Note: the PDK is modified. The flow below ran on ASAP7 with modified .lib files, in which the cells' delays, pin capacitances and power were randomly rescaled. The results are therefore not those of the original ASAP7. The other PDK files (.lef, .gds, wire RC) are unchanged.

--- config.mk ---
export PLATFORM = asap7
export DESIGN_NAME = mem_arbiter_flat
export DESIGN_NICKNAME = d
export VERILOG_FILES = /design/src/rtl/mem_arbiter_if.sv /design/src/rtl/mem_arbiter.sv /design/src/flat_wrapper.sv
export SDC_FILE = /design/constraint.sdc
export NUM_CORES = 1
export LEC_CHECK = 0
export BUFFER_PORTS_ARGS = -buffer_cell BUFx2_ASAP7_75t_R
export CAP_MARGIN = 20
export CORE_MARGIN = 2
export CORE_UTILIZATION = 33
export CORNER = TC
export DETAILED_ROUTE_END_ITERATION = 7
export PLACE_DENSITY = 0.75
export SETUP_SLACK_MARGIN = 15.0
export SKIP_CTS_REPAIR_TIMING = 1
export SLEW_MARGIN = 10
export SYNTH_ARGS = -nofsm -noshare
export SYNTH_HDL_FRONTEND = slang
export SYNTH_SLANG_ARGS = --single-unit
export TC_NLDM_LIB_FILES = /design/modified/asap7sc7p5t_AO_RVT_TT_nldm_211120.lib /design/modified/asap7sc7p5t_INVBUF_RVT_TT_nldm_220122.lib /design/modified/asap7sc7p5t_OA_RVT_TT_nldm_211120.lib /design/modified/asap7sc7p5t_SIMPLE_RVT_TT_nldm_211120.lib /design/modified/asap7sc7p5t_SEQ_RVT_TT_nldm_220123.lib
export TNS_END_PERCENT = 100
--- constraint.sdc ---
# times in ps, capacitances in fF
create_clock -name clk -period 290 [get_ports clk]
set_clock_uncertainty 5 [all_clocks]
set_input_delay 58 -clock clk [delete_from_list [all_inputs] [get_ports clk]]
set_output_delay 58 -clock clk [all_outputs]
set_load 2 [all_outputs]
--- src/rtl/mem_arbiter_if.sv ---
// Bus bundle between the two requesters, the memory and the arbiter.
// The slave modport is the arbiter's view; the master modport is the requester and memory side.
interface mem_arbiter_if #(
   parameter int addr_width = 8,
   parameter int data_width = 8
);
   logic                  req0, write0, gnt0;
   logic [addr_width-1:0] addr0;
   logic [data_width-1:0] wdata0;
   logic                  req1, write1, gnt1;
   logic [addr_width-1:0] addr1;
   logic [data_width-1:0] wdata1;
   logic                  mem_write;
   logic [addr_width-1:0] mem_addr;
   logic [data_width-1:0] mem_wdata;
   logic [data_width-1:0] mem_rdata;
   logic [data_width-1:0] rdata;

   modport slave (
      input  req0, write0, addr0, wdata0,
      input  req1, write1, addr1, wdata1,
      input  mem_rdata,
      output gnt0, gnt1, mem_write, mem_addr, mem_wdata, rdata
   );

   modport master (
      output req0, write0, addr0, wdata0,
      output req1, write1, addr1, wdata1,
      output mem_rdata,
      input  gnt0, gnt1, mem_write, mem_addr, mem_wdata, rdata
   );
endinterface

--- src/rtl/mem_arbiter.sv ---
// Two-port memory arbiter: alternating tie-break, bounded bursts while the
// other port waits, grants decoded purely from the state register.
module mem_arbiter #(
   parameter int addr_width = 8,
   parameter int data_width = 8,
   parameter int max_burst  = 4
) (
   input  logic           clk,
   input  logic           rst,
   mem_arbiter_if.slave   bus
);
   typedef enum logic [1:0] {IDLE, OWN0, OWN1} state_t;

   localparam logic [3:0] burst_last = 4'(max_burst - 1);

   state_t                state;
   logic [3:0]            burst_cnt;
   logic                  last_owner;
   logic [addr_width-1:0] addr_mux;
   logic [data_width-1:0] wdata_mux;
   logic                  write_mux;

   always_ff @(posedge clk) begin
      if (rst) begin
         state      <= IDLE;
         burst_cnt  <= '0;
         last_owner <= 1'b1;
      end else begin
         case (state)
            IDLE: begin
               burst_cnt <= '0;
               // On a tie the port that did not own last goes next
               if (bus.req0 && (!bus.req1 || last_owner)) begin
                  state      <= OWN0;
                  last_owner <= 1'b0;
               end else if (bus.req1) begin
                  state      <= OWN1;
                  last_owner <= 1'b1;
               end
            end
            OWN0: begin
               if (!bus.req0) begin
                  burst_cnt <= '0;
                  if (bus.req1) begin
                     state      <= OWN1;
                     last_owner <= 1'b1;
                  end else begin
                     state <= IDLE;
                  end
               end else if (!bus.req1) begin
                  burst_cnt <= '0;
               end else if (burst_cnt >= burst_last) begin
                  state      <= OWN1;
                  last_owner <= 1'b1;
                  burst_cnt  <= '0;
               end else begin
                  burst_cnt <= burst_cnt + 4'd1;
               end
            end
            OWN1: begin
               if (!bus.req1) begin
                  burst_cnt <= '0;
                  if (bus.req0) begin
                     state      <= OWN0;
                     last_owner <= 1'b0;
                  end else begin
                     state <= IDLE;
                  end
               end else if (!bus.req0) begin
                  burst_cnt <= '0;
               end else if (burst_cnt >= burst_last) begin
                  state      <= OWN0;
                  last_owner <= 1'b0;
                  burst_cnt  <= '0;
               end else begin
                  burst_cnt <= burst_cnt + 4'd1;
               end
            end
            default: begin
               state     <= IDLE;
               burst_cnt <= '0;
            end
         endcase
      end
   end

   // Only the owner's fields reach memory; the other port's write is masked out
   always_comb begin
      addr_mux  = '0;
      wdata_mux = '0;
      write_mux = 1'b0;
      case (state)
         OWN0: begin
            addr_mux  = bus.addr0;
            wdata_mux = bus.wdata0;
            write_mux = bus.write0 & bus.req0;
         end
         OWN1: begin
            addr_mux  = bus.addr1;
            wdata_mux = bus.wdata1;
            write_mux = bus.write1 & bus.req1;
         end
         default: ;
      endcase
   end

   assign bus.gnt0      = (state == OWN0);
   assign bus.gnt1      = (state == OWN1);
   assign bus.mem_addr  = addr_mux;
   assign bus.mem_wdata = wdata_mux;
   assign bus.mem_write = write_mux;
   assign bus.rdata     = bus.mem_rdata;
endmodule

--- src/flat_wrapper.sv ---
// flat-port wrapper written by rule: the top's interface ports become plain ports
module mem_arbiter_flat 
#(
   parameter int addr_width = 8,
   parameter int data_width = 8,
   parameter int max_burst  = 4
)
  (clk, rst, bus_req0, bus_write0, bus_addr0, bus_wdata0, bus_req1, bus_write1, bus_addr1, bus_wdata1, bus_mem_rdata, bus_gnt0, bus_gnt1, bus_mem_write, bus_mem_addr, bus_mem_wdata, bus_rdata);
  mem_arbiter_if #(.addr_width(addr_width), .data_width(data_width)) bus_i ();
  input  logic clk;
  input  logic rst;
  input wire logic [$bits(bus_i.req0)-1:0] bus_req0;
  input wire logic [$bits(bus_i.write0)-1:0] bus_write0;
  input wire logic [$bits(bus_i.addr0)-1:0] bus_addr0;
  input wire logic [$bits(bus_i.wdata0)-1:0] bus_wdata0;
  input wire logic [$bits(bus_i.req1)-1:0] bus_req1;
  input wire logic [$bits(bus_i.write1)-1:0] bus_write1;
  input wire logic [$bits(bus_i.addr1)-1:0] bus_addr1;
  input wire logic [$bits(bus_i.wdata1)-1:0] bus_wdata1;
  input wire logic [$bits(bus_i.mem_rdata)-1:0] bus_mem_rdata;
  output wire logic [$bits(bus_i.gnt0)-1:0] bus_gnt0;
  output wire logic [$bits(bus_i.gnt1)-1:0] bus_gnt1;
  output wire logic [$bits(bus_i.mem_write)-1:0] bus_mem_write;
  output wire logic [$bits(bus_i.mem_addr)-1:0] bus_mem_addr;
  output wire logic [$bits(bus_i.mem_wdata)-1:0] bus_mem_wdata;
  output wire logic [$bits(bus_i.rdata)-1:0] bus_rdata;
  assign bus_i.req0 = bus_req0;
  assign bus_i.write0 = bus_write0;
  assign bus_i.addr0 = bus_addr0;
  assign bus_i.wdata0 = bus_wdata0;
  assign bus_i.req1 = bus_req1;
  assign bus_i.write1 = bus_write1;
  assign bus_i.addr1 = bus_addr1;
  assign bus_i.wdata1 = bus_wdata1;
  assign bus_i.mem_rdata = bus_mem_rdata;
  assign bus_gnt0 = bus_i.gnt0;
  assign bus_gnt1 = bus_i.gnt1;
  assign bus_mem_write = bus_i.mem_write;
  assign bus_mem_addr = bus_i.mem_addr;
  assign bus_mem_wdata = bus_i.mem_wdata;
  assign bus_rdata = bus_i.rdata;
  mem_arbiter #(.addr_width(addr_width), .data_width(data_width), .max_burst(max_burst)) u_core (.clk(clk), .rst(rst), .bus(bus_i));
endmodule
--- asap7_excerpts/config.mk ---
# Excerpt of asap7/config.mk
# A value set with ?= is a default, which the design's own settings replace.
export DONT_USE_CELLS          = *x1p*_ASAP7* *xp*_ASAP7*
export DONT_USE_CELLS          += SDF* ICG*
export MIN_ROUTING_LAYER       ?= M2
export MIN_CLK_ROUTING_LAYER   ?= M4
export MAX_ROUTING_LAYER       ?= M7
--- asap7_excerpts/tech.lef ---
# Excerpt of asap7/lef/asap7_tech_1x_201209.lef
LAYER M1
  TYPE ROUTING ;
  DIRECTION VERTICAL ;
  PITCH 0.036 ;
  WIDTH 0.018 ;
END M1
LAYER M2
  TYPE ROUTING ;
  DIRECTION HORIZONTAL ;
  WIDTH 0.018 ;
  PITCH 0.045 0.036 ;
END M2
LAYER M3
  TYPE ROUTING ;
  DIRECTION VERTICAL ;
  PITCH 0.036 ;
  WIDTH 0.018 ;
END M3
LAYER M4
  TYPE ROUTING ;
  DIRECTION HORIZONTAL ;
  PITCH 0.048 ;
  WIDTH 0.024 ;
END M4
LAYER M5
  TYPE ROUTING ;
  DIRECTION VERTICAL ;
  PITCH 0.048 ;
  WIDTH 0.024 ;
END M5
LAYER M6
  TYPE ROUTING ;
  DIRECTION HORIZONTAL ;
  PITCH 0.064 ;
  WIDTH 0.032 ;
END M6
LAYER M7
  TYPE ROUTING ;
  DIRECTION VERTICAL ;
  PITCH 0.064 ;
  WIDTH 0.032 ;
  TYPE ROUTING ;
  DIRECTION VERTICAL ;
END M7
# Excerpt of asap7/lef/asap7sc7p5t_28_R_1x_220121a.lef
SITE asap7sc7p5t
  CLASS CORE ;
  SIZE 0.054 BY 0.270 ;
END asap7sc7p5t
--- asap7_excerpts/setRC.tcl ---
# Excerpt of asap7/setRC.tcl
# kohm/um and fF/um, for estimates until the routed wires are extracted.
set_layer_rc -layer M2 -resistance 4.62311E-02 -capacitance 1.84542E-01
set_layer_rc -layer M3 -resistance 3.63251E-02 -capacitance 1.53955E-01
set_layer_rc -layer M4 -resistance 2.03083E-02 -capacitance 1.89434E-01
set_layer_rc -layer M5 -resistance 1.93005E-02 -capacitance 1.71593E-01
set_layer_rc -layer M6 -resistance 1.18619E-02 -capacitance 1.76146E-01
set_layer_rc -layer M7 -resistance 1.25311E-02 -capacitance 1.47030E-01
set_wire_rc -signal -resistance 3.23151E-02 -capacitance 1.73323E-01
set_wire_rc -clock -resistance 5.13971E-02 -capacitance 1.44549E-01
--- asap7_excerpts/modified/cells.lib ---
/* modified .lib: these are not the original PDK's values */
/* Excerpt of the modified library that the flow read. Cells: for some kinds of gate, the type with
   the most instances after synthesis of run 1. Some cells of the worst setup path after layout of
   run 1 are included. Delay tables are given for some arcs of that path, cut to the rows and
   columns near its slews and loads. Where several tables fit an arc's edges, the slowest sets its
   delay; tables that set no delay on this path are left out. The other tables are samples, cut to
   their first index points. All files have the units and conditions of the first. Other cells,
   attributes and tables are omitted. */
/* /design/modified/asap7sc7p5t_AO_RVT_TT_nldm_211120.lib (modified) */
library (asap7sc7p5t_AO_RVT_TT_nldm_211120) {
  delay_model : table_lookup;
  capacitive_load_unit (1,ff);
  leakage_power_unit : "1pW";
  time_unit : "1ps";
  voltage_unit : "1V";
  nom_voltage : 0.7;
  lu_table_template (delay_template_7x7_x1) {
    variable_1 : input_net_transition;
    variable_2 : total_output_net_capacitance;
  }
  power_lut_template (power_template_7x7_x1) {
    variable_1 : input_transition_time;
    variable_2 : total_output_net_capacitance;
  }
  cell (AO21x1_ASAP7_75t_R) {
    area : 0.08748;
    pin (Y) {
      direction : output;
      function : "(A1 * A2) + (B)";
      timing () {
        related_pin : "A2";
        timing_sense : positive_unate;
        timing_type : combinational;
        cell_fall (delay_template_7x7_x1) {
          index_1 ("5, 10, 20");
          index_2 ("0.72, 1.44");
          values ( \
            "19.8443, 23.0116", \
            "21.3369, 24.5081", \
            "24.5055, 27.6679" \
          );
        }
      }
    }
    pin (A1) {
      direction : input;
      capacitance : 0.561585;
    }
    pin (A2) {
      direction : input;
      capacitance : 0.57572;
    }
    pin (B) {
      direction : input;
      capacitance : 0.576444;
    }
  }
  cell (AO22x1_ASAP7_75t_R) {
    area : 0.13122;
    leakage_power () {
      value : 164.512;
    }
    pin (Y) {
      direction : output;
      function : "(A1 * A2) + (B1 * B2)";
      internal_power () {
        related_pin : "B2";
        when : "(!A1 * !A2 * B1)";
        rise_power (power_template_7x7_x1) {
          index_1 ("5, 10");
          index_2 ("0.72, 1.44, 2.88");
          values ( \
            "0.111011, 0.115561, 0.119867", \
            "0.107984, 0.11207, 0.116472" \
          );
        }
      }
    }
    pin (A1) {
      direction : input;
      capacitance : 0.377019;
    }
    pin (A2) {
      direction : input;
      capacitance : 0.412662;
    }
    pin (B1) {
      direction : input;
      capacitance : 0.400901;
    }
    pin (B2) {
      direction : input;
      capacitance : 0.427676;
    }
  }
  cell (AOI22x1_ASAP7_75t_R) {
    area : 0.1458;
    pin (Y) {
      direction : output;
      function : "(!A1 * !B1) + (!A1 * !B2) + (!A2 * !B1) + (!A2 * !B2)";
      timing () {
        related_pin : "A1";
        timing_sense : negative_unate;
        timing_type : combinational;
        when : "(A2 * !B1 * B2)";
        cell_fall (delay_template_7x7_x1) {
          index_1 ("5, 10, 20, 40");
          index_2 ("0.72, 1.44");
          values ( \
            "8.35434, 10.6164", \
            "9.55621, 11.8422", \
            "11.4228, 14.0531", \
            "14.2609, 17.4278" \
          );
        }
      }
    }
    pin (A1) {
      direction : input;
      capacitance : 1.08196;
    }
    pin (A2) {
      direction : input;
      capacitance : 1.21752;
    }
    pin (B1) {
      direction : input;
      capacitance : 0.98723;
    }
    pin (B2) {
      direction : input;
      capacitance : 1.13256;
    }
  }
}
/* /design/modified/asap7sc7p5t_INVBUF_RVT_TT_nldm_220122.lib (modified) */
library (asap7sc7p5t_INVBUF_RVT_TT_nldm_211120) {
  lu_table_template (delay_template_7x7_x1) {
    variable_1 : input_net_transition;
    variable_2 : total_output_net_capacitance;
  }
  power_lut_template (power_template_7x7_x1) {
    variable_1 : input_transition_time;
    variable_2 : total_output_net_capacitance;
  }
  cell (BUFx2_ASAP7_75t_R) {
    area : 0.0729;
    leakage_power () {
      value : 159.618;
    }
    pin (Y) {
      direction : output;
      function : "A";
      internal_power () {
        related_pin : "A";
        rise_power (power_template_7x7_x1) {
          index_1 ("5, 10");
          index_2 ("1.44, 2.88");
          values ( \
            "0.206814, 0.216704", \
            "0.202476, 0.211545" \
          );
        }
      }
    }
    pin (A) {
      direction : input;
      capacitance : 0.518251;
    }
  }
  cell (BUFx3_ASAP7_75t_R) {
    area : 0.08748;
    pin (Y) {
      direction : output;
      function : "A";
      timing () {
        related_pin : "A";
        timing_sense : positive_unate;
        timing_type : combinational;
        cell_rise (delay_template_7x7_x1) {
          index_1 ("5, 10, 20, 40");
          index_2 ("1.44, 2.88");
          values ( \
            "14.7225, 17.0333", \
            "16.4237, 18.723", \
            "19.5833, 21.8598", \
            "24.602, 26.9462" \
          );
        }
      }
    }
    pin (A) {
      direction : input;
      capacitance : 0.610702;
    }
  }
  cell (INVx1_ASAP7_75t_R) {
    area : 0.04374;
    leakage_power () {
      value : 70.5991;
    }
    pin (Y) {
      direction : output;
      function : "!A";
      timing () {
        related_pin : "A";
        timing_sense : negative_unate;
        timing_type : combinational;
        cell_rise (delay_template_7x7_x1) {
          index_1 ("5, 10");
          index_2 ("0.72, 1.44");
          values ( \
            "10.9824, 15.6476", \
            "13.832, 18.4693" \
          );
        }
      }
    }
    pin (A) {
      direction : input;
      capacitance : 0.781109;
    }
  }
}
/* /design/modified/asap7sc7p5t_OA_RVT_TT_nldm_211120.lib (modified) */
library (asap7sc7p5t_OA_RVT_TT_nldm_211120) {
  lu_table_template (delay_template_7x7_x1) {
    variable_1 : input_net_transition;
    variable_2 : total_output_net_capacitance;
  }
  cell (OA211x2_ASAP7_75t_R) {
    area : 0.11664;
    pin (Y) {
      direction : output;
      function : "(A1 * B * C) + (A2 * B * C)";
      timing () {
        related_pin : "B";
        timing_sense : positive_unate;
        timing_type : combinational;
        when : "(A1 * A2 * C)";
        cell_fall (delay_template_7x7_x1) {
          index_1 ("5, 10, 20, 40");
          index_2 ("1.44, 2.88");
          values ( \
            "48.7751, 54.3477", \
            "51.2012, 56.8206", \
            "55.7888, 61.381", \
            "66.3416, 71.8599" \
          );
        }
      }
    }
    pin (A1) {
      direction : input;
      capacitance : 0.517378;
    }
    pin (A2) {
      direction : input;
      capacitance : 0.547922;
    }
    pin (B) {
      direction : input;
      capacitance : 0.417441;
    }
    pin (C) {
      direction : input;
      capacitance : 0.428721;
    }
  }
  cell (OAI21x1_ASAP7_75t_R) {
    area : 0.11664;
    leakage_power () {
      value : 226.938;
    }
    pin (Y) {
      direction : output;
      function : "(!A1 * !A2) + (!B)";
    }
    pin (A1) {
      direction : input;
      capacitance : 1.17914;
    }
    pin (A2) {
      direction : input;
      capacitance : 1.00965;
    }
    pin (B) {
      direction : input;
      capacitance : 1.32573;
    }
  }
}
/* /design/modified/asap7sc7p5t_SIMPLE_RVT_TT_nldm_211120.lib (modified) */
library (asap7sc7p5t_SIMPLE_RVT_TT_nldm_211120) {
  lu_table_template (delay_template_7x7_x1) {
    variable_1 : input_net_transition;
    variable_2 : total_output_net_capacitance;
  }
  cell (AND2x2_ASAP7_75t_R) {
    area : 0.08748;
    leakage_power () {
      value : 181.241;
    }
    pin (Y) {
      direction : output;
      function : "(A * B)";
      timing () {
        related_pin : "A";
        timing_sense : positive_unate;
        timing_type : combinational;
        cell_rise (delay_template_7x7_x1) {
          index_1 ("5, 10, 20");
          index_2 ("1.44, 2.88");
          values ( \
            "20.6027, 24.4018", \
            "21.8869, 25.6746", \
            "24.3346, 28.1157" \
          );
        }
      }
    }
    pin (A) {
      direction : input;
      capacitance : 0.449493;
    }
    pin (B) {
      direction : input;
      capacitance : 0.489479;
    }
  }
  cell (NAND2x1_ASAP7_75t_R) {
    area : 0.08748;
    leakage_power () {
      value : 131.379;
    }
    pin (Y) {
      direction : output;
      function : "(!A) + (!B)";
      timing () {
        related_pin : "A";
        timing_sense : negative_unate;
        timing_type : combinational;
        cell_rise (delay_template_7x7_x1) {
          index_1 ("5, 10, 20");
          index_2 ("0.72, 1.44, 2.88");
          values ( \
            "15.2543, 19.6117, 28.1105", \
            "17.776, 22.2764, 30.7468", \
            "23.1535, 27.5691, 36.1445" \
          );
        }
      }
    }
    pin (A) {
      direction : input;
      capacitance : 0.881263;
    }
    pin (B) {
      direction : input;
      capacitance : 0.881395;
    }
  }
  cell (NOR2x1_ASAP7_75t_R) {
    area : 0.08748;
    leakage_power () {
      value : 76.3184;
    }
    pin (Y) {
      direction : output;
      function : "(!A * !B)";
      timing () {
        related_pin : "A";
        timing_sense : negative_unate;
        timing_type : combinational;
        cell_rise (delay_template_7x7_x1) {
          index_1 ("5, 10, 20");
          index_2 ("0.72, 1.44, 2.88");
          values ( \
            "10.3507, 13.4797, 19.6439", \
            "12.0276, 15.1813, 21.3775", \
            "14.69, 18.1993, 24.4288" \
          );
        }
      }
    }
    pin (A) {
      direction : input;
      capacitance : 0.931265;
    }
    pin (B) {
      direction : input;
      capacitance : 0.945977;
    }
  }
  cell (OR3x1_ASAP7_75t_R) {
    area : 0.08748;
    pin (Y) {
      direction : output;
      function : "(A) + (B) + (C)";
      timing () {
        related_pin : "C";
        timing_sense : positive_unate;
        timing_type : combinational;
        cell_fall (delay_template_7x7_x1) {
          index_1 ("20, 40, 80");
          index_2 ("0.72, 1.44, 2.88");
          values ( \
            "45.4973, 50.7413, 59.3927", \
            "50.8816, 56.1773, 64.8885", \
            "58.5913, 64.112, 73.1257" \
          );
        }
      }
    }
    pin (A) {
      direction : input;
      capacitance : 0.66249;
    }
    pin (B) {
      direction : input;
      capacitance : 0.619429;
    }
    pin (C) {
      direction : input;
      capacitance : 0.61975;
    }
  }
  cell (OR5x1_ASAP7_75t_R) {
    area : 0.11664;
    leakage_power () {
      value : 64.5306;
    }
    pin (Y) {
      direction : output;
      function : "(A) + (B) + (C) + (D) + (E)";
    }
    pin (A) {
      direction : input;
      capacitance : 0.57866;
    }
    pin (B) {
      direction : input;
      capacitance : 0.526027;
    }
    pin (C) {
      direction : input;
      capacitance : 0.524167;
    }
    pin (D) {
      direction : input;
      capacitance : 0.524872;
    }
    pin (E) {
      direction : input;
      capacitance : 0.566657;
    }
  }
  cell (XOR2x1_ASAP7_75t_R) {
    area : 0.17496;
    leakage_power () {
      value : 222.788;
    }
    pin (Y) {
      direction : output;
      function : "(A * !B) + (!A * B)";
      timing () {
        related_pin : "A";
        timing_sense : positive_unate;
        timing_type : combinational;
        when : "!B";
        cell_rise (delay_template_7x7_x1) {
          index_1 ("5, 10, 20");
          index_2 ("0.72, 1.44, 2.88");
          values ( \
            "27.6751, 32.7511, 42.2045", \
            "30.428, 35.4045, 44.8887", \
            "35.6037, 40.5305, 49.9823" \
          );
        }
      }
    }
    pin (A) {
      direction : input;
      capacitance : 1.44305;
    }
    pin (B) {
      direction : input;
      capacitance : 1.44645;
    }
  }
}
/* /design/modified/asap7sc7p5t_SEQ_RVT_TT_nldm_220123.lib (modified) */
library (asap7sc7p5t_SEQ_RVT_TT_nldm_220123) {
  lu_table_template (delay_template_7x7) {
    variable_1 : input_net_transition;
    variable_2 : total_output_net_capacitance;
  }
  power_lut_template (passive_power_template_7x1) {
    variable_1 : input_transition_time;
  }
  cell (DFFHQNx1_ASAP7_75t_R) {
    area : 0.2916;
    leakage_power () {
      value : 209.061;
    }
    pin (QN) {
      direction : output;
      function : "IQN";
    }
    pin (CLK) {
      direction : input;
      capacitance : 0.422515;
      internal_power () {
        when : "(!D * !QN)";
        fall_power (passive_power_template_7x1) {
          index_1 ("5, 10");
          values ( \
            "0.895186, 0.889832" \
          );
        }
      }
    }
    pin (D) {
      direction : input;
      capacitance : 0.497352;
    }
    ff (IQN,IQNN) {
      clocked_on : "CLK";
      next_state : "!D";
    }
  }
  cell (DFFHQNx2_ASAP7_75t_R) {
    area : 0.30618;
    pin (QN) {
      direction : output;
      function : "IQN";
      timing () {
        related_pin : "CLK";
        timing_sense : non_unate;
        timing_type : rising_edge;
        cell_rise (delay_template_7x7) {
          index_1 ("10, 20");
          index_2 ("1.44, 2.88, 5.76");
          values ( \
            "48.0625, 52.949, 60.6256", \
            "50.8396, 55.732, 63.4106" \
          );
        }
      }
    }
    pin (CLK) {
      direction : input;
      capacitance : 0.422625;
    }
    pin (D) {
      direction : input;
      capacitance : 0.497536;
    }
    ff (IQN,IQNN) {
      clocked_on : "CLK";
      next_state : "!D";
    }
  }
}
(results with the modified .lib)
# After elaboration in Yosys (flattened, before gate mapping)

Cells that the tools add are included.

Output and inout bits: 27
Memories kept: 0
Word-level logic and storage cells: 52
Bits in registers: 7
Bits in latches: 0
Input bits: 46
ROM bits: 0
Memory bits (writable): 0

Order comparisons: 1
Reductions and logical operators: 7
Bitwise gates (word level): 2
Add/subtract/negate cells: 1
Mux-type cells: 30
Multiply operators: 0
Eq/ne operators: 8
Divide/modulo/power cells: 0
Shift operators: 0

Operator list:

| cell                                                                  | count |
|---|---|
| 8-bit one-hot mux with 2 select lines                                 | 2 |
| 4-bit two-way mux                                                     | 5 |
| 2-bit two-way mux                                                     | 9 |
| 1-bit two-way mux                                                     | 10 |
| 5-bit AND reduction                                                   | 2 |
| 3-bit by 2-bit != test with 1-bit output, second input constant       | 3 |
| 4-bit one-hot mux with 2 select lines                                 | 1 |
| 3-bit != test, second input constant                                  | 2 |
| 2-bit one-hot mux with 3 select lines                                 | 1 |
| 4-bit by 1-bit adder with 4-bit output, second input constant         | 1 |
| 4-bit by 2-bit >= comparator with 1-bit output, second input constant | 1 |
| 1-bit one-hot mux with 3 select lines                                 | 1 |
| 3-bit nonzero test                                                    | 1 |
| 1-bit AND                                                             | 2 |
| 2-bit by 1-bit equality test with 1-bit output, second input constant | 1 |
| 2-bit equality test, second input constant                            | 1 |
| 2-bit zero test                                                       | 1 |
| 2-bit != test, second input constant                                  | 1 |
| 1-bit one-hot mux with 2 select lines                                 | 1 |
| 1-bit logical AND                                                     | 1 |
| 1-bit zero test                                                       | 1 |
| 1-bit logical OR                                                      | 1 |

# Depth between registers and ports, before layout

Gate-level depths: netlist of run 1.

Word-level depth: 5
Depth in mapped cells: 6
Gate-level depth less buffers: 5

# Least setup slack after synthesis of run 1

OpenSTA, ideal clock, no wires.

Kind: register to register
From: register u_core.state[1]
To: register u_core.state[0]
Library setup time: 18.4 ps
Buffers on the path: 0
Arrival: 258.2 ps
Slack: 8.4 ps
Data required time: 266.6 ps
Stages on the path, launching flop included: 5
Cell sequence: DFFHQNx1 > XOR2x1 > AO32x1 > OR5x1 > OAI21x1

Longest elaborated chain between the ends: 3
Elaborated cells between the ends (all ways): 10
Those cells by class: eq/ne (7); mux (1); reduce/logical (2)

RTL lines:

| element                                                                                    | line              | RTL |
|---|---|---|
| from (decl)                                                                                | mem_arbiter.sv:16 | `state_t state;` |
| from (signal assigned)                                                                     | mem_arbiter.sv:25 | `state <= IDLE;` |
| from (signal assigned)                                                                     | mem_arbiter.sv:34 | `state <= OWN0;` |
| from (signal assigned)                                                                     | mem_arbiter.sv:37 | `state <= OWN1;` |
| 2-bit equality test, or another cell as far along                                          | mem_arbiter.sv:29 | `case (state)` |
| 3-bit by 2-bit != test with 1-bit output (no line) / 3-bit != test (equally long branches) | n/a               |  |
| 5-bit AND reduction (no line)                                                              | n/a               |  |

Several ways; a longest one is shown, not always the timed one.
A chain may end at the register's enable or synchronous reset.

# Final worst setup path of run 1

From: register u_core.state[0]
To: register u_core.last_owner

Longest elaborated chain between the ends: 3
Elaborated cells between the ends (all ways): 10
Those cells by class: eq/ne (6); mux (1); reduce/logical (3)

RTL lines:

| element                                                                          | line              | RTL |
|---|---|---|
| 2-bit equality test, or another cell as far along                                | mem_arbiter.sv:29 |  |
| 3-bit by 2-bit != test with 1-bit output (no line), or another cell as far along | n/a               |  |
| 5-bit AND reduction (no line)                                                    | n/a               |  |
| to (signal assigned)                                                             | mem_arbiter.sv:27 | `last_owner <= 1'b1;` |
| to (signal assigned)                                                             | mem_arbiter.sv:35 | `last_owner <= 1'b0;` |
| to (signal assigned)                                                             | mem_arbiter.sv:38 | `last_owner <= 1'b1;` |
| to (decl)                                                                        | mem_arbiter.sv:18 | `logic last_owner;` |

Several ways; a longest one is shown, not always the timed one.

# The excerpt's cells in the synthesized netlist of run 1

Instances and area:

| library cell                  | count | area of all instances (µm²) |
|---|---|---|
| AO22x1                        | 16    | 2.100 |
| BUFx2                         | 11    | 0.802 |
| DFFHQNx1                      | 5     | 1.458 |
| AND2x2                        | 4     | 0.350 |
| OAI21x1                       | 3     | 0.350 |
| NAND2x1                       | 3     | 0.262 |
| INVx1                         | 3     | 0.131 |
| AOI22x1                       | 2     | 0.292 |
| OR5x1                         | 2     | 0.233 |
| NOR2x1                        | 2     | 0.175 |
| OR3x1                         | 2     | 0.175 |
| XOR2x1                        | 1     | 0.175 |
| OA211x2                       | 1     | 0.117 |
| AO21x1                        | 1     | 0.087 |
| types not in the excerpt (13) | 20    | 2.333 |
| all cells                     | 76    | 9.040 |

# Cell delays on the worst setup path of the routed design of run 1

Extracted parasitics: loads include the wires, and delays are computed at the effective capacitance, not at the whole load.

Kind: register to register
Launch clock arrival: 32.9 ps

Arcs:

| library cell | timing arc | edges        | input wire delay (ps) | input transition (ps) | output load (fF) | cell delay (ps) |
|---|---|---|---|---|---|---|
| DFFHQNx2     | CLK to QN  | rise to rise | 0.0                   | 10.1                  | 4.95             | 58.3 |
| BUFx3        | A to Y     | rise to rise | 0.3                   | 33.8                  | 1.41             | 23.0 |
| BUFx3        | A to Y     | rise to rise | 0.1                   | 9.0                   | 2.13             | 17.1 |
| AOI22x1      | A1 to Y    | rise to fall | 0.2                   | 10.4                  | 0.86             | 10.1 |
| OR3x1        | C to Y     | fall to fall | 0.1                   | 21.4                  | 0.83             | 46.6 |
| OA211x2      | B to Y     | fall to fall | 0.1                   | 18.8                  | 1.76             | 56.4 |
| AO221x1      | C to Y     | fall to fall | 0.2                   | 23.1                  | 0.71             | 35.4 |
| AO21x1       | A2 to Y    | fall to fall | 0.1                   | 12.6                  | 0.62             | 21.7 |

Arrival: 302.7 ps
Data required time: 314.6 ps
Slack: 11.9 ps

(results with the modified .lib)
==> results of run 1 <==
[logic make-up after synthesis]
kind of cell	count (synthesis)
compound gates	30
buf+inv	20
simple gates	19
flops	5
xor+xnor	2
[area by class of cell]
| class | instances | share of cell area, % |
|---|---|---|
| Timing Repair Buffer | 68 | 37.04 |
| Clock buffer | 4 | 2.002 |
| Tap cell | 36 | 7.207 |
| Sequential cell | 5 | 10.21 |
| Inverter | 6 | 2.503 |
| Multi-Input combinational cell | 51 | 41.04 |
[layer usage]
layer	track usage (%)	vias to the layer above
M1	-	391
M2	10.92	513
M3	5.514	99
M4	5.204	23
M5	1.139	2
M6	0.07138	0
M7	0	-
[Yosys cell counts (all sizes together), types with 2 or more instances]
library cell  count
AND2              4
XOR2              2
AO22             16
BUF              14
OR5               2
NAND2             3
AOI22             2
DFFHQN            5
OA21              2
OR3               2
OAI21             3
AO32              2
NOR2              2
INV               6
AND3              5
[critical path, cell delays in order, from the launching register on]
cell	delay [ps]
DFFHQNx2_ASAP7_75t_R	58
BUFx3_ASAP7_75t_R	23
BUFx3_ASAP7_75t_R	17
AOI22x1_ASAP7_75t_R	10
OR3x1_ASAP7_75t_R	47
OA211x2_ASAP7_75t_R	56
AO221x1_ASAP7_75t_R	35
AO21x1_ASAP7_75t_R	22
[power by group]
group,internal [W],switching [W],total (W)
Clock,0.0000164,0.00000760,0.0000240
Sequential,0.0000474,0.00000857,0.0000559
Combinational,0.000111,0.0000744,0.000185
Total,0.000174,0.0000906,0.000265
[registers in the layout (all words and copies together), names as in the netlist]
signal,cells
u_core.burst_cnt,2
u_core.last_owner,1
u_core.state,2
[worst max path at each step]
stage | slack (ps) | cells past startpoint | to
2_1_floorplan | 20 | 4 | u_core.state[0]$_SDFFE_PP0P_
3_3_place_gp | 10 | 6 | u_core.state[0]$_SDFFE_PP0P_
3_5_place_dp | 5 | 6 | u_core.state[0]$_SDFFE_PP0P_
4_1_cts | -14 | 5 | bus_mem_write
5_1_grt | 6 | 7 | u_core.last_owner$_SDFFE_PP1P_
6_report | 12 | 7 | u_core.last_owner$_SDFFE_PP1P_
[metrics by stage]
step           TNS [ps]  util, %  setup WS [ps]
6_report              0    58.42          11.91
5_1_grt               0    58.42          6.432
4_1_cts          -160.6    54.39         -14.49
3_5_place_dp          0    53.22          5.259
3_3_place_gp          0    53.22          9.566
2_1_floorplan         0        -          20.35
==> impl_metrics.xml, run 1 <==
<?xml version="1.0" encoding="UTF-8"?>
<metrics>
  <group name="yosys">
    <metric name="synth_cell_type_count" unit="">27</metric>
    <metric name="netlist_top_cells_area" unit="">AO22x1_ASAP7_75t_R, DFFHQNx1_ASAP7_75t_R, BUFx2_ASAP7_75t_R</metric>
    <metric name="synth_nets" unit="">122</metric>
    <metric name="synthDominantCellAreaShare" unit="%">23.23</metric>
    <metric name="cell_type_contributing_the_most_total_cell_area_after_synthesis" unit="">AO22x1_ASAP7_75t_R</metric>
    <metric name="synth-async-reset-ratio" unit="%">0</metric>
    <metric name="synthXorXnorAreaFrac" unit="%">3.710</metric>
    <metric name="yosys.area_share.simple" unit="%">19.19</metric>
    <metric name="postSynthRegisterBits" unit="">5</metric>
    <metric name="synth_adder_area_share" unit="%">0</metric>
    <metric name="synth_top_flop_cell" unit="">DFFHQNx1_ASAP7_75t_R</metric>
    <metric name="mapped_avg_cell_area" unit="sq um">0.1189</metric>
    <metric name="synth_sequential_area_ratio" unit="%">16.13</metric>
    <metric name="dominant_combinational_cell_family_by_area_after_synthesis" unit="">compound AO/OA/AOI/OAI gates</metric>
    <metric name="synthesis.instances" unit="">76</metric>
    <metric name="synth-compound-area-share" unit="%">41.94</metric>
    <metric name="syn-cell-area" unit="sq um">9.040</metric>
    <metric name="ys_warn_count" unit="">1</metric>
  </group>
  <group name="finish">
    <metric name="layout_commonest_cell" unit="">BUFx2_ASAP7_75t_R</metric>
    <metric name="n_antenna_cell" unit="">0</metric>
    <metric name="layout.cells.most_common_list" unit="">BUFx2_ASAP7_75t_R, AO22x1_ASAP7_75t_R, BUFx3_ASAP7_75t_R</metric>
    <metric name="final_area" unit="sq um">14.57</metric>
    <metric name="register_area" unit="sq um">1.487</metric>
    <metric name="multi_input_area" unit="sq um">5.978</metric>
    <metric name="final.fill_count" unit="">136</metric>
    <metric name="final_layout_size_suffix_gt1_share" unit="%">65.67</metric>
    <metric name="design.final.nets" unit="">181</metric>
    <metric name="layout.cells.non_filler" unit="">170</metric>
    <metric name="area_delta_synth_final" unit="%">61.12</metric>
  </group>
  <group name="floorplanning">
    <metric name="floorplan.die.width" unit="um">9.233</metric>
    <metric name="core-area" unit="sq um">24.93</metric>
    <metric name="height_of_the_chip" unit="um">9.233</metric>
    <metric name="starting_density" unit="%">36.26</metric>
    <metric name="rows" unit="">18</metric>
    <metric name="die_area" unit="sq um">85.25</metric>
    <metric name="io-pin-count" unit="">73</metric>
  </group>
  <group name="drt">
    <metric name="post_drt_wl_per_cell" unit="um">2.076</metric>
    <metric name="route.m3.wl" unit="um">112</metric>
    <metric name="vias" unit="">1028</metric>
    <metric name="m2_length" unit="um">156</metric>
    <metric name="initialDrtViolationCount" unit="">33</metric>
    <metric name="wirelength" unit="um">353</metric>
    <metric name="drt_pre_antenna_iters" unit="">2</metric>
    <metric name="drc_violation_count_after_routing" unit="">0</metric>
    <metric name="detail-route-antenna-nets" unit="">0</metric>
    <metric name="detail_route.vias_per_cell" unit="">6.047</metric>
    <metric name="m4RoutedLength" unit="um">73</metric>
  </group>
  <group name="place">
    <metric name="detailedPlacementHpwl" unit="um">284.4</metric>
    <metric name="gpl.final_weighted_congestion" unit="">0.4931</metric>
    <metric name="port_buffers" unit="">56</metric>
    <metric name="placed_instance_area" unit="sq um">13.27</metric>
    <metric name="dp.cells" unit="">159</metric>
  </group>
  <group name="critical_path">
    <metric name="worst_ep_required_time" unit="ps">315</metric>
    <metric name="timing.critical_path.from_type" unit="">flip-flop</metric>
    <metric name="crit-reg2reg-capture" unit="">u_core.last_owner$_SDFFE_PP1P_</metric>
    <metric name="r2r-start" unit="">u_core.state[0]$_SDFFE_PP0P_</metric>
    <metric name="crit_arrival" unit="ps">303</metric>
    <metric name="worstSetupEndpointType" unit="">flip-flop</metric>
    <metric name="cp_startpoint" unit="">u_core.state[0]$_SDFFE_PP0P_</metric>
    <metric name="ff2ff_path_depth" unit="">7</metric>
    <metric name="timing.critical_path.fanout_max" unit="">4</metric>
    <metric name="worstSetupPathType" unit="">flip-flop to flip-flop</metric>
    <metric name="reg2reg_setup_slack" unit="ps">12</metric>
  </group>
  <group name="sta">
    <metric name="max_freq" unit="MHz">3596</metric>
    <metric name="hold_ws" unit="ps">39.75</metric>
    <metric name="post-route-min-period" unit="ps">278.1</metric>
    <metric name="setup-violations-final" unit="">0</metric>
    <metric name="timing.max_slew.rel_slack" unit="%">80.82</metric>
    <metric name="rsz0062_at_grt" unit="">true</metric>
    <metric name="report.final.hold_viol_count" unit="">0</metric>
    <metric name="post-route-period-util" unit="%">95.89</metric>
    <metric name="max_slew.worst_pin.slew" unit="ps">61.37</metric>
    <metric name="drv_slew" unit="">0</metric>
  </group>
  <group name="flow_run">
    <metric name="timing.max_cap.violations" unit="">0</metric>
  </group>
  <group name="global_route">
    <metric name="grt_start_max_net_pins" unit="">21</metric>
    <metric name="grt_first_pass_wirelength" unit="um">501</metric>
    <metric name="number_of_global_route_vias_before_repair" unit="">880</metric>
    <metric name="grt_util_all_layers" unit="%">4.528</metric>
    <metric name="grt-ovfl-total" unit="">0</metric>
  </group>
  <group name="min_path">
    <metric name="whs_endpoint" unit="">u_core.state[1]$_SDFFE_PP0P_</metric>
    <metric name="hold_start" unit="">rst</metric>
    <metric name="worstHoldPathType" unit="">input pin to flip-flop</metric>
    <metric name="worstHoldPathCells" unit="">2</metric>
  </group>
  <group name="clock_network">
    <metric name="cts.path.max_buffers" unit="">2</metric>
    <metric name="cts_tree" unit="">built</metric>
    <metric name="cts_made_buffers" unit="">3</metric>
    <metric name="cts_max_level" unit="">1</metric>
    <metric name="path_clk_slew" unit="ps">10</metric>
    <metric name="worst_skew_pair.late_latency" unit="ps">34</metric>
    <metric name="ctsRootBufferMaster" unit="">BUFx2_ASAP7_75t_R</metric>
    <metric name="clock-sinks" unit="">5</metric>
  </group>
  <group name="status">
    <metric name="status" unit="">complete, no violations</metric>
  </group>
  <group name="power_and_ir_drop">
    <metric name="pwrdens" unit="nW/um^2">18190</metric>
    <metric name="p_total" unit="W">0.0002650</metric>
    <metric name="total_leakage_power" unit="nW">16.67</metric>
    <metric name="vdd_drop_max" unit="uV">6031</metric>
  </group>
</metrics>
(Power assumes the default switching activity.)
==> run 2: changes to the inputs <==
CORE_UTILIZATION = 30   (was 33)
PLACE_DENSITY = 0.7   (was 0.75)
(results with the modified .lib)
==> impl_metrics.xml, run 2 (synthesis gave the netlist of run 1 again) <==
<?xml version="1.0" encoding="UTF-8"?>
<metrics>
  <group name="drt">
    <metric name="m2_length" unit="um">112</metric>
    <metric name="vias" unit="">1034</metric>
    <metric name="wirelength" unit="um">341</metric>
    <metric name="detail_route.vias_per_cell" unit="">5.943</metric>
    <metric name="route.m3.wl" unit="um">133</metric>
    <metric name="post_drt_wl_per_cell" unit="um">1.960</metric>
    <metric name="initialDrtViolationCount" unit="">14</metric>
    <metric name="detail-route-antenna-nets" unit="">0</metric>
    <metric name="drt_pre_antenna_iters" unit="">2</metric>
    <metric name="drc_violation_count_after_routing" unit="">0</metric>
    <metric name="m4RoutedLength" unit="um">63</metric>
  </group>
  <group name="floorplanning">
    <metric name="die_area" unit="sq um">90.04</metric>
    <metric name="height_of_the_chip" unit="um">9.489</metric>
    <metric name="rows" unit="">19</metric>
    <metric name="floorplan.die.width" unit="um">9.489</metric>
    <metric name="starting_density" unit="%">32.63</metric>
    <metric name="io-pin-count" unit="">73</metric>
    <metric name="core-area" unit="sq um">27.70</metric>
  </group>
  <group name="clock_network">
    <metric name="cts_made_buffers" unit="">3</metric>
    <metric name="worst_skew_pair.late_latency" unit="ps">33</metric>
    <metric name="cts_tree" unit="">built</metric>
    <metric name="ctsRootBufferMaster" unit="">BUFx2_ASAP7_75t_R</metric>
    <metric name="cts_max_level" unit="">1</metric>
    <metric name="cts.path.max_buffers" unit="">2</metric>
    <metric name="path_clk_slew" unit="ps">11</metric>
    <metric name="clock-sinks" unit="">5</metric>
  </group>
  <group name="critical_path">
    <metric name="reg2reg_setup_slack" unit="ps">23</metric>
    <metric name="critical_path.slowest_cell" unit="">DFFHQNx2_ASAP7_75t_R</metric>
    <metric name="crit_path_cell_trace" unit="">AND2x4 &gt; BUFx6f &gt; AO22x1 &gt; BUFx2</metric>
    <metric name="worst_ep_required_time" unit="ps">227</metric>
    <metric name="timing.critical_path.from_type" unit="">flip-flop</metric>
    <metric name="timing.critical_path.max_delay_family" unit="">flip-flops</metric>
    <metric name="slowest_delay" unit="ps">68</metric>
    <metric name="timing.critical_path.buf_inv" unit="">2</metric>
    <metric name="timing.critical_path.fanout_max" unit="">18</metric>
    <metric name="crit_arrival" unit="ps">209</metric>
    <metric name="worstSetupEndpointType" unit="">output pin</metric>
    <metric name="worstSetupPathType" unit="">flip-flop to output pin</metric>
  </group>
  <group name="power_and_ir_drop">
    <metric name="p_total" unit="W">0.0002670</metric>
    <metric name="share_seq_of_total_power" unit="%">21.2</metric>
    <metric name="cell_internal_pwr" unit="W">0.0001758</metric>
    <metric name="vdd_drop_max" unit="uV">6761</metric>
    <metric name="total_leakage_power" unit="nW">16.89</metric>
    <metric name="share_clk_of_total_power" unit="%">9.1</metric>
    <metric name="p_sw_share" unit="%">34.12</metric>
    <metric name="pwrdens" unit="nW/um^2">18020</metric>
    <metric name="netSwitchingPower" unit="W">0.00009109</metric>
    <metric name="power.share.combinational" unit="%">69.8</metric>
  </group>
  <group name="flow_run">
    <metric name="timing.max_cap.violations" unit="">0</metric>
  </group>
  <group name="global_route">
    <metric name="grt-ovfl-total" unit="">0</metric>
    <metric name="grt_first_pass_wirelength" unit="um">486</metric>
    <metric name="grt_util_all_layers" unit="%">4.201</metric>
    <metric name="number_of_global_route_vias_before_repair" unit="">929</metric>
    <metric name="grt_start_max_net_pins" unit="">20</metric>
  </group>
  <group name="finish">
    <metric name="n_antenna_cell" unit="">0</metric>
    <metric name="final.fill_count" unit="">135</metric>
    <metric name="final_layout_size_suffix_gt1_share" unit="%">66.18</metric>
    <metric name="layout_commonest_cell" unit="">BUFx2_ASAP7_75t_R</metric>
    <metric name="biggestRegsByFlops" unit="">u_core.burst_cnt (2), u_core.state (2), u_core.last_owner (1)</metric>
    <metric name="design.final.nets" unit="">183</metric>
    <metric name="layout.cells.most_common_list" unit="">BUFx2_ASAP7_75t_R, BUFx3_ASAP7_75t_R, AO22x1_ASAP7_75t_R</metric>
    <metric name="area_delta_synth_final" unit="%">63.86</metric>
  </group>
  <group name="min_path">
    <metric name="worstHoldPathType" unit="">input pin to flip-flop</metric>
  </group>
  <group name="sta">
    <metric name="drv_slew" unit="">0</metric>
    <metric name="rsz0062_at_grt" unit="">true</metric>
    <metric name="max_slew.worst_pin.slew" unit="ps">57.39</metric>
    <metric name="post-route-period-util" unit="%">93.75</metric>
    <metric name="timing.max_slew.rel_slack" unit="%">82.07</metric>
    <metric name="max_freq" unit="MHz">3678</metric>
    <metric name="setup-violations-final" unit="">0</metric>
    <metric name="post-route-worst-setup-slack" unit="ps">18.14</metric>
    <metric name="report.final.hold_viol_count" unit="">0</metric>
    <metric name="post-route-min-period" unit="ps">271.9</metric>
  </group>
  <group name="status">
    <metric name="status" unit="">complete, no violations</metric>
  </group>
  <group name="place">
    <metric name="detailedPlacementHpwl" unit="um">287.8</metric>
    <metric name="gpl.final_weighted_congestion" unit="">0.5099</metric>
    <metric name="port_buffers" unit="">56</metric>
    <metric name="post_placement_worst_setup_slack" unit="ps">10.27</metric>
  </group>
</metrics>
[run 2: changes by cell type in the layout (fill, tap and decap cells not counted), sizes merged]
cell  change
BUF       +1
AND2      +1
[run 2: power groups by stage]
stage               Combinational, W  Sequential, W  Clock (W)
global placement            0.000153      0.0000585          0
detailed placement          0.000154      0.0000584          0
floorplan                   0.000111      0.0000546          0
finish                      0.000186      0.0000565  0.0000242
CTS                         0.000154      0.0000575  0.0000244
global route                0.000194      0.0000570  0.0000254
[run 2: worst reg2reg max path: stages (launching register included)]
cell	delay [ps]
DFFHQNx2_ASAP7_75t_R	65
BUFx3_ASAP7_75t_R	27
AOI22x1_ASAP7_75t_R	11
OR3x1_ASAP7_75t_R	44
OA211x2_ASAP7_75t_R	55
AO221x1_ASAP7_75t_R	35
AO21x1_ASAP7_75t_R	21
[run 2: final timing paths]
check / start / end / depth (start not counted)
worst min-delay path: rst / u_core.state[1]$_SDFFE_PP0P_ / 2
worst max-delay path: u_core.state[1]$_SDFFE_PP0P_ / bus_mem_wdata[1] / 4
worst max register to register: u_core.state[1]$_SDFFE_PP0P_ / u_core.last_owner$_SDFFE_PP1P_ / 6
worst min register to register: u_core.burst_cnt[0]$_SDFF_PP0_ / u_core.burst_cnt[0]$_SDFF_PP0_ / 1
[run 2: layer usage]
layer,track usage [%],vias to the layer above,part of all wire [%]
M1,-,395,-
M5,2.384,2,8.8
M2,8.277,503,33
M7,0,-,0
M6,0.06944,0,0
M3,6.514,93,39
M4,3.804,41,18
[run 2: area by class of cell]
cell class / count / area (sq um) / share of cell area [%]
Clock buffer: 4 / 0.2916 / 1.969
Inverter: 6 / 0.3645 / 2.461
Multi-Input combinational cell: 52 / 6.124 / 41.34
Sequential cell: 5 / 1.487 / 10.04
Tap cell: 38 / 1.108 / 7.480
Timing Repair Buffer: 69 / 5.438 / 36.71
[run 2: stage by stage]
stage	TNS, ps	std cells	area (sq um)	util (%)	hold WS (ps)
finish	0	174	14.81	53.47	38.14
detailed placement	0	162	13.47	48.63	61.38
floorplan	0	76	9.054	-	47.54
global route	0	174	14.81	53.47	37.43
global placement	0	162	13.47	48.63	61.51
CTS	-184.5	166	13.76	49.68	38.13
==> run 3: changes to the inputs <==
CORE_UTILIZATION = 33   (was 30)
PLACE_DENSITY = 0.75   (was 0.7)
SKIP_CTS_REPAIR_TIMING = default   (was 1)
(results with the modified .lib)
==> impl_metrics.xml, run 3 (synthesis gave the netlist of run 1 again) <==
<?xml version="1.0" encoding="UTF-8"?>
<metrics>
  <group name="status">
    <metric name="status" unit="">complete, no violations</metric>
  </group>
  <group name="clock_network">
    <metric name="path_clk_slew" unit="ps">10</metric>
    <metric name="cts_hold_repair.buffers" unit="">0</metric>
    <metric name="cts_tree" unit="">built</metric>
    <metric name="cts_made_buffers" unit="">3</metric>
    <metric name="worst_skew_pair.late_latency" unit="ps">34</metric>
    <metric name="cts.path.max_buffers" unit="">2</metric>
    <metric name="ctsRootBufferMaster" unit="">BUFx2_ASAP7_75t_R</metric>
    <metric name="cts_max_level" unit="">1</metric>
    <metric name="clock-sinks" unit="">5</metric>
  </group>
  <group name="drt">
    <metric name="post_drt_wl_per_cell" unit="um">2.023</metric>
    <metric name="initialDrtViolationCount" unit="">22</metric>
    <metric name="drc_violation_count_after_routing" unit="">0</metric>
    <metric name="detail_route.vias_per_cell" unit="">5.773</metric>
    <metric name="m2_length" unit="um">158</metric>
    <metric name="vias" unit="">993</metric>
    <metric name="m4RoutedLength" unit="um">70</metric>
    <metric name="detail-route-antenna-nets" unit="">0</metric>
    <metric name="drt_pre_antenna_iters" unit="">2</metric>
    <metric name="route.m3.wl" unit="um">106</metric>
    <metric name="wirelength" unit="um">348</metric>
  </group>
  <group name="global_route">
    <metric name="number_of_global_route_vias_before_repair" unit="">902</metric>
    <metric name="grt_start_max_net_pins" unit="">21</metric>
    <metric name="grt_util_all_layers" unit="%">4.714</metric>
    <metric name="grt_first_pass_wirelength" unit="um">519</metric>
    <metric name="grt-ovfl-total" unit="">0</metric>
  </group>
  <group name="critical_path">
    <metric name="timing.critical_path.from_type" unit="">flip-flop</metric>
    <metric name="crit_arrival" unit="ps">291</metric>
    <metric name="timing.critical_path.fanout_max" unit="">4</metric>
    <metric name="worst_ep_required_time" unit="ps">307</metric>
    <metric name="crit_path_cell_trace" unit="">BUFx6f &gt; XOR2x1 &gt; AO32x1 &gt; OR5x1 &gt; OAI21x1</metric>
    <metric name="worstSetupEndpointType" unit="">flip-flop</metric>
    <metric name="worstSetupPathType" unit="">flip-flop to flip-flop</metric>
    <metric name="critical_path.slowest_cell" unit="">OR5x1_ASAP7_75t_R</metric>
    <metric name="slowest_delay" unit="ps">71</metric>
  </group>
  <group name="power_and_ir_drop">
    <metric name="vdd_drop_max" unit="uV">6859</metric>
    <metric name="total_leakage_power" unit="nW">17.61</metric>
    <metric name="pwrdens" unit="nW/um^2">18480</metric>
  </group>
  <group name="floorplanning">
    <metric name="height_of_the_chip" unit="um">9.233</metric>
    <metric name="io-pin-count" unit="">73</metric>
    <metric name="die_area" unit="sq um">85.25</metric>
    <metric name="floorplan.die.width" unit="um">9.233</metric>
    <metric name="rows" unit="">18</metric>
    <metric name="core-area" unit="sq um">24.93</metric>
    <metric name="starting_density" unit="%">36.26</metric>
  </group>
  <group name="place">
    <metric name="gpl.final_weighted_congestion" unit="">0.4931</metric>
    <metric name="detailedPlacementHpwl" unit="um">284.4</metric>
    <metric name="port_buffers" unit="">56</metric>
  </group>
  <group name="finish">
    <metric name="layout_commonest_cell" unit="">BUFx2_ASAP7_75t_R</metric>
    <metric name="final_layout_size_suffix_gt1_share" unit="%">66.18</metric>
    <metric name="area_delta_synth_final" unit="%">65.15</metric>
    <metric name="biggestRegsByFlops" unit="">u_core.burst_cnt (2), u_core.state (2), u_core.last_owner (1)</metric>
    <metric name="design.final.nets" unit="">183</metric>
    <metric name="n_antenna_cell" unit="">0</metric>
    <metric name="layout.cells.most_common_list" unit="">BUFx2_ASAP7_75t_R, AO22x1_ASAP7_75t_R, BUFx3_ASAP7_75t_R</metric>
  </group>
  <group name="sta">
    <metric name="timing.max_slew.rel_slack" unit="%">81.05</metric>
    <metric name="rsz0062_at_grt" unit="">true</metric>
    <metric name="setup-violations-final" unit="">0</metric>
    <metric name="totalNegativeSetupSlack" unit="ps">0</metric>
    <metric name="hold_ws" unit="ps">39.67</metric>
    <metric name="max_freq" unit="MHz">3641</metric>
    <metric name="drv_slew" unit="">0</metric>
    <metric name="report.final.hold_viol_count" unit="">0</metric>
    <metric name="post-route-period-util" unit="%">94.71</metric>
    <metric name="post-route-min-period" unit="ps">274.7</metric>
    <metric name="max_slew.worst_pin.slew" unit="ps">60.64</metric>
  </group>
  <group name="flow_run">
    <metric name="timing.max_cap.violations" unit="">0</metric>
  </group>
  <group name="min_path">
    <metric name="worstHoldPathType" unit="">input pin to flip-flop</metric>
  </group>
</metrics>
-- run 3: changes by cell type in the layout (fill, tap and decap cells not counted) --
| cell | change |
|---|---|
| BUFx6f_ASAP7_75t_R | +4 |
| BUFx3_ASAP7_75t_R | -3 |
| AND2x4_ASAP7_75t_R | -1 |
-- run 3: repair_timing --
action,in CTS,in global routing
gates resized for setup,4,17
setup buffers,3,4
gates cloned,0,2
pin swaps,0,3
setup endpoints to repair,17,20
-- run 3: path summary, 6_finish.rpt --
| check | depth (start not counted) | slack (ps) | endpoint | from |
|---|---|---|---|---|
| setup / recovery | 5 | 15 | u_core.state[0]$_SDFFE_PP0P_ | u_core.state[1]$_SDFFE_PP0P_ |
| hold reg to reg | 1 | 62 | u_core.burst_cnt[0]$_SDFF_PP0_ | u_core.burst_cnt[0]$_SDFF_PP0_ |
| setup reg to reg | 5 | 15 | u_core.state[0]$_SDFFE_PP0P_ | u_core.state[1]$_SDFFE_PP0P_ |
| hold / removal | 2 | 40 | u_core.state[1]$_SDFFE_PP0P_ | rst |
-- run 3: through the flow --
stage               utilization [%]  cell area (sq um)  setup slack, ps  power (W)  std cells
detailed placement            53.22              13.27            5.259  0.0002118        159
floorplan                         -              9.054            20.35  0.0001652         76
CTS                           56.20              14.01            12.88  0.0002490        166
global placement              53.22              13.27            9.566  0.0002109        159
global route                  59.88              14.93            10.47  0.0002856        172
finish                        59.88              14.93            15.34  0.0002758        172
-- run 3: final cells by class --
type / count / area [sq um]
timing repair buffer: 70 / 5.759
clock buffer: 4 / 0.2916
fill: 133 / 10.00
inverter: 6 / 0.3645
sequential: 5 / 1.487
tap: 36 / 1.050
multi-input combinational: 51 / 5.978
-- run 3: worst max-delay path: cells and delay by family (launching register included) --
kind	cells	cell delay, ps
and+or+nand+nor	1	71
DFF	1	63
AOI/OAI and AO/OA	2	59
xor gates and xnor gates	1	38
buffers and inverters	1	26
-- run 3: where the power goes --
part	switching [W]	total, W	internal [W]
sequential	0.00000792	0.0000553	0.0000473
combinational	0.0000767	0.000196	0.000120
clock	0.00000779	0.0000242	0.0000164
total	0.0000924	0.000276	0.000183
-- run 3: metal layers --
metal  up-vias  GRT usage [%]  share of wire [%]
M1         394              -                  -
M2         490          11.44                 45
M3          84          5.868                 30
M4          23          5.063                 20
M5           2          1.281                3.4
M6           0        0.07138                  0
M7           -              0                  0
